File: config.mk
export PLATFORM = ihp-sg13g2
export DESIGN_NAME = serial_adder_ctrl
export DESIGN_NICKNAME = d
export VERILOG_FILES = /design/src/rtl/serial_adder_ctrl_pkg.sv /design/src/rtl/structuralFullAdder.sv /design/src/rtl/serial_adder_ctrl.sv
export SDC_FILE = /design/constraint.sdc
export NUM_CORES = 1
export LEC_CHECK = 0
export BUFFER_PORTS_ARGS = -buffer_cell sg13g2_buf_2
export CORE_MARGIN = 24
export CORE_UTILIZATION = 50
export CTS_CLUSTER_DIAMETER = 80
export DETAILED_ROUTE_END_ITERATION = 10
export GPL_ROUTABILITY_DRIVEN = 0
export PLACE_DENSITY = 0.82
export SLEW_MARGIN = 10
export SYNTH_ARGS = -nofsm -noshare
export SYNTH_HDL_FRONTEND = slang
export SYNTH_SLANG_ARGS = --single-unit
export TNS_END_PERCENT = 5
File: constraint.sdc
create_clock -name clk -period 3.1 [get_ports clk]
set_input_delay 0.31 -clock clk [delete_from_list [all_inputs] [get_ports clk]]
set_output_delay 0.31 -clock clk [all_outputs]
set_load 0.005 [all_outputs]
File: src/rtl/serial_adder_ctrl_pkg.sv
// Shared types and helpers for the bit-serial adder controller.
package serial_adder_ctrl_pkg;

    // Controller states; encodings are fixed so they can be observed on a probe.
    typedef enum logic [1:0] {
        StIdle = 2'd0,
        StRun  = 2'd1,
        StDone = 2'd2
    } state_e;

    // Bits needed to count WIDTH steps (0 .. WIDTH-1), never less than one.
    function automatic int unsigned cnt_width(input int unsigned w);
        return (w > 1) ? $clog2(w) : 1;
    endfunction

endpackage

File: src/rtl/structuralFullAdder.sv
// One-bit full adder built from gates; the only arithmetic cell in the controller.
module structuralFullAdder (
    output logic sum,
    output logic carryout,
    input  logic a,
    input  logic b,
    input  logic carryin
);

    logic axb;

    assign axb      = a ^ b;
    assign sum      = axb ^ carryin;
    assign carryout = (a & b) | (axb & carryin);

endmodule

File: src/rtl/serial_adder_ctrl.sv
// Bit-serial WIDTH-bit adder: one full-adder step per clock, LSB first, with a
// start/ready handshake and a one-cycle done pulse. Results live in dedicated
// registers so partial sums never reach the outputs.
module serial_adder_ctrl
    import serial_adder_ctrl_pkg::*;
#(
    parameter int unsigned WIDTH = 8
) (
    input  logic             clk,
    input  logic             rst_n,
    input  logic             start,
    input  logic [WIDTH-1:0] a,
    input  logic [WIDTH-1:0] b,
    input  logic             cin,
    output logic             ready,
    output logic             busy,
    output logic             done,
    output logic [WIDTH-1:0] sum,
    output logic             cout,
    output logic             overflow
);

    localparam int unsigned CntW = cnt_width(WIDTH);

    state_e            state_q, state_d;
    logic [WIDTH-1:0]  a_sh_q, b_sh_q, acc_q, acc_next;
    logic              carry_q;
    logic [CntW-1:0]   cnt_q;
    logic [WIDTH-1:0]  sum_q;
    logic              cout_q, overflow_q;
    logic              fa_sum, fa_cout;
    logic              last_step;

    structuralFullAdder u_fa (
        .sum      (fa_sum),
        .carryout (fa_cout),
        .a        (a_sh_q[0]),
        .b        (b_sh_q[0]),
        .carryin  (carry_q)
    );

    assign last_step = (cnt_q == CntW'(WIDTH - 1));
    // New bit enters at the MSB; written as a shift so WIDTH=1 needs no special case.
    assign acc_next  = (acc_q >> 1) | (WIDTH'(fa_sum) << (WIDTH - 1));

    // State register with synchronous reset.
    always_ff @(posedge clk) begin
        if (!rst_n) begin
            state_q <= StIdle;
        end else begin
            state_q <= state_d;
        end
    end

    // Next-state decode.
    always_comb begin
        state_d = state_q;
        unique case (state_q)
            StIdle:  if (start) state_d = StRun;
            StRun:   if (last_step) state_d = StDone;
            StDone:  state_d = StIdle;
            default: state_d = StIdle;
        endcase
    end

    // Operand latch, serial datapath and result registers.
    always_ff @(posedge clk) begin
        if (!rst_n) begin
            a_sh_q     <= '0;
            b_sh_q     <= '0;
            acc_q      <= '0;
            carry_q    <= 1'b0;
            cnt_q      <= '0;
            sum_q      <= '0;
            cout_q     <= 1'b0;
            overflow_q <= 1'b0;
        end else if (state_q == StIdle) begin
            if (start) begin
                a_sh_q  <= a;
                b_sh_q  <= b;
                carry_q <= cin;
                acc_q   <= '0;
                cnt_q   <= '0;
            end
        end else if (state_q == StRun) begin
            a_sh_q  <= a_sh_q >> 1;
            b_sh_q  <= b_sh_q >> 1;
            acc_q   <= acc_next;
            carry_q <= fa_cout;
            cnt_q   <= cnt_q + CntW'(1);
            if (last_step) begin
                // carry_q here is the carry into the MSB.
                sum_q      <= acc_next;
                cout_q     <= fa_cout;
                overflow_q <= carry_q ^ fa_cout;
            end
        end
    end

    assign ready    = (state_q == StIdle);
    assign busy     = (state_q == StRun);
    assign done     = (state_q == StDone);
    assign sum      = sum_q;
    assign cout     = cout_q;
    assign overflow = overflow_q;

endmodule

==> results of run 1 <==
[cell families after synthesis]
family,count (synthesis),synth area share (%)
AOI/OAI and AO/OA,16,4.770
xor gates and xnor gates,2,0.8227
buffers and inverters,13,4.628
DFF,39,54.15
muxes,42,21.80
other,1,0.2057
and+or+nand+nor,54,13.63
[layer usage]
layer / part of all wire [%] / global-route usage (%) / vias to the layer above / routed length [um]
Metal5: 0 / 0 / - / 0
Metal4: 0.26 / 0 / 0 / 14
Metal3: 44 / 7.395 / 4 / 2383
Metal2: 55 / 11.28 / 515 / 2980
Metal1: - / - / 733 / -
[cell usage after synthesis (3+ instances only)]
library cell     instances  area [um^2]
sg13g2_o21ai_1           3        27.22
sg13g2_and2_1           27        244.9
sg13g2_mux2_2            4        79.83
sg13g2_nor2_1            5        36.29
sg13g2_a22oi_1          11        119.3
sg13g2_nand2_1           3        21.77
sg13g2_dfrbpq_1         39         1911
sg13g2_buf_1             4        29.03
sg13g2_buf_8             3        70.76
sg13g2_nor2b_1          12        108.9
sg13g2_mux2_1           38        689.5
[area by class of cell]
| type | instances | share of cell area, % |
|---|---|---|
| Inverter | 2 | 0.2600 |
| Clock buffer | 9 | 3.120 |
| Clock inverter | 1 | 0.1300 |
| Timing Repair Buffer | 47 | 9.532 |
| Multi-Input combinational cell | 114 | 34.58 |
| Sequential cell | 39 | 45.62 |
| Tie cell | 39 | 6.759 |
[critical path, cell delays in order, from the launching register on]
cell	delay, ps
sg13g2_dfrbpq_1	180
sg13g2_buf_1	140
sg13g2_nor2_2	220
sg13g2_buf_1	220
sg13g2_buf_1	180
sg13g2_buf_2	110
[layout by cell type (no fill, tap or decap)]
cell	count
sg13g2_or2_1	1
sg13g2_mux2_2	4
sg13g2_nor2b_1	12
sg13g2_a21oi_1	1
sg13g2_tiehi	39
sg13g2_xnor2_1	2
sg13g2_nand3_1	1
sg13g2_nor2_2	2
sg13g2_buf_1	15
sg13g2_nand4_1	1
sg13g2_nand2_1	3
sg13g2_nor3_1	2
sg13g2_nor2_1	5
sg13g2_mux2_1	38
sg13g2_a21o_1	1
sg13g2_and2_1	27
sg13g2_inv_1	3
sg13g2_dfrbpq_1	39
sg13g2_a22oi_1	11
sg13g2_buf_2	32
sg13g2_buf_4	9
sg13g2_o21ai_1	3
[report_power, final]
group | switching [mW] | internal, mW | total (mW)
Clock | 0.107 | 0.107 | 0.214
Combinational | 0.0351 | 0.0489 | 0.0840
Sequential | 0.00804 | 0.702 | 0.710
Total | 0.150 | 0.858 | 1.01
[worst paths after layout]
check	from	to	slack (ps)	cells after the start
hold reg to reg	sum[7]	sum[7]	290	2
setup / recovery	state_q[0]	ready	1520	5
hold / removal	a[7]	a_sh_q[7]	270	3
setup reg to reg	state_q[1]	a_sh_q[4]	1650	7
[stage by stage]
| stage | hold WS, ps | power (mW) | instance area, um^2 | setup WS (ps) | utilization, % |
|---|---|---|---|---|---|
| 2_1_floorplan | 279.8 | 0.7841 | 3805 | 2101 | - |
| 3_3_place_gp | 286.1 | 0.8001 | 4052 | 1552 | 60.76 |
| 3_5_place_dp | 288.2 | 0.8018 | 4052 | 1505 | 60.76 |
| 4_1_cts | 260.2 | 1.016 | 4188 | 1492 | 62.80 |
| 5_1_grt | 243.6 | 1.047 | 4188 | 1401 | 62.80 |
| 6_report | 265.3 | 1.008 | 4188 | 1518 | 62.80 |
[state kept, by name, summed over array words and instances (netlist names)]
register	count
acc_q	7
sum	8
cout	1
cnt_q	3
carry_q	1
a_sh_q	8
overflow	1
b_sh_q	8
state_q	2
==> reports/qor.txt, run 1 <==
=================================================================================================
Result of the run .................................................................. finished clean
Count of routing violations after the opening detailed-route iteration .............           47
H-tree levels ......................................................................            3
Transition time at the pin with the least slew margin ..............................     254.2 ps
Post-layout min period .............................................................      1582 ps
Number of buffers created by CTS ...................................................            9
First-pass iteration count of the detailed router ..................................            4
Required time at the endpoint of the critical path .................................      2790 ps
Critical-path maximum fanout .......................................................            8
Share of cells above drive strength 1 ..............................................       18.73%
Via/cell ratio .....................................................................        4.988
Startpoint Class ...................................................................         flop
Class of the worst hold path ....................................................... primary input to flop
Synthesis-stage register bit count .................................................           39
Max Freq ...........................................................................    632.2 MHz
Count of input and output buffers ..................................................           32
Final setup violation count ........................................................            0
Global-route wire length before repair .............................................      8668 um
Fin Clk Skew .......................................................................     5.867 ps
Floorplan die width ................................................................     132.0 um
Root buffer selected by CTS ........................................................ sg13g2_buf_4
Total Neg Setup Slack ..............................................................         0 ps
Total count of hold-check failures in the final report .............................            0
Count of mapped cells out of synthesis .............................................          167
Clock-pin slew on the worst setup and hold paths ...................................        40 ps
TritonCTS clock tree ...............................................................        built
Area Growth Syn to Fin .............................................................       18.66%
Pins over their fanout limit .......................................................            0
Initial antenna violation count ....................................................            0
Total grt overflow .................................................................            0
Fill cell total of the finished layout .............................................          341
Die H ..............................................................................     132.0 um
Diode count ........................................................................            0
Starting density of the core .......................................................       52.93%
Clock Tree Buf Depth ...............................................................            2
Wirelength per Cell ................................................................     21.43 um
Count of non-filler cells in the finished layout ...................................          251
Row cnt ............................................................................           21
Setup repair after global routing missed its margin ................................           no
Worst skew pair latency ............................................................       230 ps
Warning count from the yosys run ...................................................            1
Cell Pwr Density ................................................................... 240.7 nW/um^2
Max-cap violation count ............................................................            0
IO Pins ............................................................................           33
DP Cell Count ......................................................................          241
CTS hold repair buffers ............................................................            0
Register Area ......................................................................    1911 um^2
HPWL after detailed placement ......................................................      4287 um
Register area share after synthesis ................................................       54.15%
ANT nets after route ...............................................................            0
Total vias in the final route ......................................................         1252
Count of final max-slew check failures .............................................            0
Die area ...........................................................................   17430 um^2
Main synth FF type ................................................................. sg13g2_dfrbpq_1
Reported leakage power .............................................................     176.4 nW
Tap Cells ..........................................................................            0
Final wirelength ...................................................................      5378 um
Arrival time reported for the critical path endpoint ...............................      1270 ps
Pin count of the biggest net entering global routing ...............................            9
Area of the mapped netlist .........................................................    3529 um^2
Net count, final ...................................................................          272
Crit. End Element ..................................................................  output port
Clock sink count ...................................................................           39
Worst slew margin relative to its limit ............................................       89.86%
Critical setup path kind ........................................................... flop to output port
Residual DRC .......................................................................            0
Core Region ........................................................................    6668 um^2
Via count of the first global-routing pass .........................................         1396
Multi-input gate area ..............................................................    1448 um^2
Worst vdd rail ir drop .............................................................      1160 uV
Number of distinct library cell variants in the gate-level netlist after synthesis .           24
Share of the clock period used by the worst path ...................................       51.02%
Mean cell area of the mapped netlist ...............................................   21.13 um^2
GRT Resource Usage Total ...........................................................       4.560%
Post-CTS setup-driven buffer insertion count .......................................            0
Post_cts resized ...................................................................            0
=================================================================================================
Note: power is estimated with default switching activity, not from simulation.
==> run 2: changes to the inputs <==
--- a/config.mk
+++ b/config.mk
@@ -11,7 +11,7 @@
 export CTS_CLUSTER_DIAMETER = 80
 export DETAILED_ROUTE_END_ITERATION = 10
 export GPL_ROUTABILITY_DRIVEN = 0
-export PLACE_DENSITY = 0.82
+export PLACE_DENSITY = 0.85
 export SLEW_MARGIN = 10
 export SYNTH_ARGS = -nofsm -noshare
 export SYNTH_HDL_FRONTEND = slang
==> constraint.sdc (replaced) <==
create_clock -name clk -period 1.44 [get_ports clk]
set_input_delay 0.144 -clock clk [delete_from_list [all_inputs] [get_ports clk]]
set_output_delay 0.144 -clock clk [all_outputs]
set_load 0.005 [all_outputs]
==> run 2 against run 1 <==
  * Global-route usage barely moved
  * First-iteration DRC count up 130%
  * Critical endpoint is now sum[6]
  * Final area is essentially flat
  * Flip-flop and latch count stayed put
  * Highest routed layer unchanged
  * Critical path depth stayed put
  * Die area is the same
==> reports/qor.txt, run 2 (synthesis gave the netlist of run 1 again) <==
=====================================================================================
Result of the run ...................................................... finished clean
Endpoint of the worst hold-timing path .................................     cnt_q[0]
ANT nets after route ...................................................            0   unchanged
Total count of hold-check failures in the final report .................            0   unchanged
GR Layer Usage Metal4 ..................................................           0%   unchanged
Residual DRC ...........................................................            0   unchanged
Count of final max-slew check failures .................................            0   unchanged
Most frequent cells in the layout ...................................... 39 x sg13g2_dfrbpq_1, 39 x sg13g2_tiehi, 38 x sg13g2_mux2_1, 34 x sg13g2_buf_2, 27 x sg13g2_and2_1
Initial antenna violation count ........................................            0   unchanged
Worst reg-to-reg path cell count .......................................            5   -2
Switch Pwr .............................................................    0.3245 mW   +120%
Die area ...............................................................   17430 um^2   unchanged
Total Neg Setup Slack ..................................................         0 ps   unchanged
Total vias in the final route ..........................................         1278   +2.1%
Share of the clock period used by the worst path .......................       85.66%
Count of input and output buffers ......................................           32   unchanged
Metal2 routing resource usage after global routing .....................       12.81%   +1.5 points
Pins over their fanout limit ...........................................            0   unchanged
Arrival time reported for the critical path endpoint ...................      1340 ps   +70 ps
Required time at the endpoint of the critical path .....................      1550 ps   -1240 ps
Worst vdd rail ir drop .................................................      5271 uV   +350%
Transition time at the pin with the least slew margin ..................     229.8 ps   -24.37 ps
Post-CTS setup-driven buffer insertion count ...........................            0   unchanged
Number of buffers created by CTS .......................................            9   unchanged
Tap Cells ..............................................................            0   unchanged
Class of the worst hold path ........................................... primary input to flop
Launching point of the worst reg2reg path ..............................   state_q[0]
Pin count of the biggest net entering global routing ...................            9   unchanged
Via count of the first global-routing pass .............................         1350   -3.3%
CTS hold repair buffers ................................................            0   unchanged
Area Growth Syn to Fin .................................................       18.56%   about the same
Post_cts resized .......................................................            0   unchanged
IO Pins ................................................................           33   unchanged
Share of cells above drive strength 1 ..................................       19.60%   +0.87 points
Wirelength per Cell ....................................................     22.16 um   +3.4%
Critical setup path kind ............................................... flop to flop
Critical-path maximum fanout ...........................................            7   -1
Starting density of the core ...........................................       52.93%   unchanged
Capture point of the worst reg-to-reg path .............................       sum[6]
Clock Tree Buf Depth ...................................................            2   unchanged
Metal3 track demand over resource in global routing ....................       6.244%   -1.2 points
Cell Pwr Density ....................................................... 518.9 nW/um^2   +120%
Clock sink count .......................................................           39   unchanged
Crit. End Element ......................................................         flop
Power share of the combinational group .................................         8.4%   about the same
Fin Clk Skew ...........................................................     2.600 ps   -3.267 ps
Clock share of power ...................................................        21.2%   about the same
Final wirelength .......................................................      5540 um   +3.0%
Max-cap violation count ................................................            0   unchanged
Fraction of power consumed by sequential logic .........................        70.4%   about the same
Startpoint Class .......................................................         flop
Worst slew margin relative to its limit ................................       90.83%   +0.97 points
TritonCTS clock tree ...................................................        built
Floorplan die width ....................................................     132.0 um   unchanged
HPWL after detailed placement ..........................................      4437 um   +3.5%
Via/cell ratio .........................................................        5.112   +2.5%
Startpoint of the lowest-slack hold path ...............................        rst_n
Count of non-filler cells in the finished layout .......................          250   -0.40%
DP Cell Count ..........................................................          240   -0.41%
Clock-pin slew on the worst setup and hold paths .......................        40 ps   about the same
Total grt overflow .....................................................            0   unchanged
First-pass iteration count of the detailed router ......................            4   unchanged
Hold-critical path depth ...............................................            2   -1
GRT Resource Usage Total ...............................................       4.566%   +0.0057 points
H-tree levels ..........................................................            3   unchanged
Diode count ............................................................            0   unchanged
Worst skew pair latency ................................................       220 ps   about the same
Max Freq ...............................................................    810.7 MHz
Final setup violation count ............................................            0   unchanged
Slack of the worst reg-to-reg path .....................................       210 ps   -1440 ps
Root buffer selected by CTS ............................................ sg13g2_buf_4
Count of routing violations after the opening detailed-route iteration .          107   +130%
Net count, final .......................................................          271   -0.37%
Total internal power ...................................................     1.847 mW   +120%
Share of total power consumed by net switching .........................       14.94%   +0.069 points
Die H ..................................................................     132.0 um   unchanged
Post-layout min period .................................................      1234 ps
Core Region ............................................................    6668 um^2   unchanged
Global-route wire length before repair .................................      8632 um   -0.42%
Row cnt ................................................................           21   unchanged
Busiest layer in global routing ........................................       Metal2
Setup repair after global routing missed its margin ....................           no
Reported leakage power .................................................     174.9 nW   -0.87%
=====================================================================================
run 2: layout make-up:
| type | instances | area, um^2 |
|---|---|---|
| clock buffer | 9 | 130.6 |
| tie | 39 | 283.0 |
| timing repair buffer | 46 | 395.5 |
| multi-input combinational | 114 | 1448 |
| clock inverter | 1 | 5.443 |
| inverter | 2 | 10.89 |
| fill | 358 | 2484 |
| sequential | 39 | 1911 |
run 2: metal layers:
| metal | wire length (um) | vias up |
|---|---|---|
| Metal5 | 0 | - |
| Metal4 | 85 | 0 |
| Metal3 | 2141 | 13 |
| Metal2 | 3312 | 531 |
| Metal1 | - | 734 |
run 2: worst max-delay path: stages (launching register included):
cell and delay [ps]:
sg13g2_dfrbpq_1 240, sg13g2_nand4_1 210, sg13g2_nor2_2 250, sg13g2_buf_2 180, sg13g2_mux2_1 170, sg13g2_and2_1 70
run 2: metrics by stage:
step                      setup slack, ps  hold slack (ps)  utilization [%]  area (um^2)  total power, mW
final                               206.5            102.4            62.75         4184            2.171
after global routing                116.3            98.18            62.75         4184            2.254
after CTS                           222.6            94.71            62.75         4184            2.183
after detailed placement            256.3            292.5            60.71         4048            1.727
after global placement              308.9            293.6            60.71         4048            1.720
after floorplan                     456.2            258.3                -         3805            1.688
run 2: worst max-delay path by stage:
| stage | startpoint | endpoint | slack [ps] | depth (start not counted) |
|---|---|---|---|---|
| floorplan | state_q[0] | a_sh_q[0] | 460 | 6 |
| global placement | state_q[0] | sum[4] | 310 | 5 |
| detailed placement | state_q[0] | sum[6] | 260 | 5 |
| CTS | state_q[0] | sum[6] | 220 | 5 |
| global route | state_q[0] | busy | 120 | 4 |
| finish | state_q[0] | sum[6] | 210 | 5 |
run 2: power by group through the flow:
stage | registers, mW | clock network (mW) | logic (mW)
after detailed placement | 1.55 | 0 | 0.180
after global placement | 1.54 | 0 | 0.175
after floorplan | 1.54 | 0 | 0.149
after CTS | 1.53 | 0.472 | 0.181
after global routing | 1.53 | 0.523 | 0.201
final | 1.53 | 0.460 | 0.181
==> run 3: changes to the inputs <==
--- a/config.mk
+++ b/config.mk
@@ -11,7 +11,7 @@
 export CTS_CLUSTER_DIAMETER = 80
 export DETAILED_ROUTE_END_ITERATION = 10
 export GPL_ROUTABILITY_DRIVEN = 0
-export PLACE_DENSITY = 0.85
+export PLACE_DENSITY = 0.75
 export SLEW_MARGIN = 10
 export SYNTH_ARGS = -nofsm -noshare
 export SYNTH_HDL_FRONTEND = slang
==> run 3 against run 2 <==
  * Register-to-register slack improved by 20 ps
  * Critical path type unchanged
  * Die area unchanged
  * Flip-flop and latch count stayed put
  * Wire length down 1.2%
  * Final area is 0.17% higher
==> reports/qor.txt, run 3 (synthesis gave the netlist of run 1 again) <==
=====================================================================================
Result of the run ...................................................... finished clean
Transition time at the pin with the least slew margin ..................     340.0 ps   +110.2 ps
Via/cell ratio .........................................................        5.139   +0.54%
Total Neg Setup Slack ..................................................         0 ps   unchanged
Launching point of the worst reg2reg path ..............................   state_q[0]
TritonCTS clock tree ...................................................        built
Post-CTS setup-driven buffer insertion count ...........................            0   unchanged
Pins over their fanout limit ...........................................            0   unchanged
Reported leakage power .................................................     174.2 nW   -0.39%
Post-route worst hold slack ............................................     104.7 ps   +2.262 ps
Clock sink count .......................................................           39   unchanged
Fin Clk Skew ...........................................................     2.869 ps   +0.2694 ps
Post_cts resized .......................................................            0   unchanged
Count of final max-slew check failures .................................            0   unchanged
Metal3 wire length .....................................................      2344 um   +9.5%
Core Region ............................................................    6668 um^2   unchanged
Count of input and output buffers ......................................           32   unchanged
Final wirelength .......................................................      5475 um   -1.2%
Initial antenna violation count ........................................            0   unchanged
IO Pins ................................................................           33   unchanged
Total internal power ...................................................     1.847 mW   about the same
Max-cap violation count ................................................            0   unchanged
Wirelength per Cell ....................................................     21.81 um   -1.6%
First-pass iteration count of the detailed router ......................            4   unchanged
Critical-path maximum fanout ...........................................            8   +1
Most frequent cells in the layout ...................................... 39 x sg13g2_dfrbpq_1, 39 x sg13g2_tiehi, 38 x sg13g2_mux2_1, 34 x sg13g2_buf_2, 27 x sg13g2_and2_1
Total count of hold-check failures in the final report .................            0   unchanged
Clock-pin slew on the worst setup and hold paths .......................        40 ps   about the same
Worst skew pair latency ................................................       220 ps   about the same
Pin count of the biggest net entering global routing ...................            9   unchanged
Power share of the combinational group .................................         8.4%   about the same
Metal4 WL ..............................................................         3 um   -96%
Final setup violation count ............................................            0   unchanged
Post-layout min period .................................................      1211 ps   -22.77 ps
Die H ..................................................................     132.0 um   unchanged
Root buffer selected by CTS ............................................ sg13g2_buf_4
H-tree levels ..........................................................            3   unchanged
Fraction of power consumed by sequential logic .........................        70.4%   about the same
Clock Tree Buf Depth ...................................................            2   unchanged
Via count of the first global-routing pass .............................         1433   +6.1%
Startpoint Class .......................................................         flop
Switch Pwr .............................................................    0.3254 mW   +0.28%
Global-route wire length before repair .................................      8899 um   +3.1%
Metal2 Routed Length ...................................................      3127 um   -5.6%
ANT nets after route ...................................................            0   unchanged
Required time at the endpoint of the critical path .....................      1550 ps   about the same
Starting density of the core ...........................................       52.93%   unchanged
Die area ...............................................................   17430 um^2   unchanged
Arrival time reported for the critical path endpoint ...................      1320 ps   -20 ps
Crit. End Element ......................................................         flop
Fill cell total of the finished layout .................................          350   -2.2%
Start point of the critical path .......................................   state_q[0]
Tap Cells ..............................................................            0   unchanged
Total grt overflow .....................................................            0   unchanged
Net count, final .......................................................          272   +0.37%
GRT Resource Usage Total ...............................................       4.612%   +0.046 points
Residual DRC ...........................................................            0   unchanged
CTS hold repair buffers ................................................            0   unchanged
Clock share of power ...................................................        21.2%   about the same
Cell Pwr Density ....................................................... 518.4 nW/um^2   -0.11%
Max Freq ...............................................................    825.9 MHz   +1.9%
Setup repair after global routing missed its margin ....................           no
Critical setup path kind ............................................... flop to flop
HPWL after detailed placement ..........................................      4370 um   -1.5%
Count of routing violations after the opening detailed-route iteration .           64   -40%
Share of total power consumed by net switching .........................       14.98%   +0.033 points
Diode count ............................................................            0   unchanged
Class of the worst hold path ........................................... primary input to flop
Startpoint of the lowest-slack hold path ...............................         b[7]
Worst vdd rail ir drop .................................................      3354 uV   -36%
Area Growth Syn to Fin .................................................       18.77%
Floorplan die width ....................................................     132.0 um   unchanged
Total vias in the final route ..........................................         1290   +0.94%
Number of buffers created by CTS .......................................            9   unchanged
Share of cells above drive strength 1 ..................................       19.52%   -0.078 points
Row cnt ................................................................           21   unchanged
Worst slew margin relative to its limit ................................       86.44%   -4.4 points
Share of the clock period used by the worst path .......................       84.08%   -1.6 points
=====================================================================================
run 3: worst paths after layout:
path / slack (ps) / to / depth (start not counted)
max: 230 / b_sh_q[4] / 4
min: 100 / b_sh_q[7] / 3
max reg2reg: 230 / b_sh_q[4] / 4
min reg2reg: 300 / sum[7] / 2
run 3: power groups by stage:
stage	combinational (mW)	sequential, mW	clock [mW]
after floorplan	0.149	1.54	0
after global placement	0.181	1.55	0
after detailed placement	0.181	1.55	0
after CTS	0.183	1.53	0.471
after global routing	0.204	1.53	0.516
final	0.184	1.53	0.460
run 3: critical path, cell delays in order, from the launching register on:
cell	delay, ps
sg13g2_dfrbpq_1	220
sg13g2_o21ai_1	310
sg13g2_buf_1	280
sg13g2_mux2_1	210
sg13g2_and2_1	80
run 3: stage by stage:
stage               setup WS [ps]  util, %  cell area, um^2  power, mW  cells
floorplan                   456.2        -             3805      1.688    205
global placement            265.3    60.82             4055      1.726    241
detailed placement          240.0    60.82             4055      1.728    241
CTS                         221.8    62.86             4191      2.184    251
global route                134.1    62.86             4191      2.251    251
finish                      229.3    62.86             4191      2.173    251
run 3: cell type report:
| cell class | count | area [um^2] | area share (%) |
|---|---|---|---|
| timing repair buffer | 47 | 402.8 | 9.610 |
| inverter | 2 | 10.89 | 0.2597 |
| clock buffer | 9 | 130.6 | 3.117 |
| clock inverter | 1 | 5.443 | 0.1299 |
| multi-input combinational | 114 | 1448 | 34.55 |
| tie | 39 | 283.0 | 6.753 |
| sequential | 39 | 1911 | 45.58 |
run 3: per-layer routing:
layer   up-vias  GRT usage (%)  part of all wire (%)
Metal5        -              0                     0
Metal4        0              0                 0.055
Metal3        2          7.153                    43
Metal2      547          11.84                    57
Metal1      741              -                     -
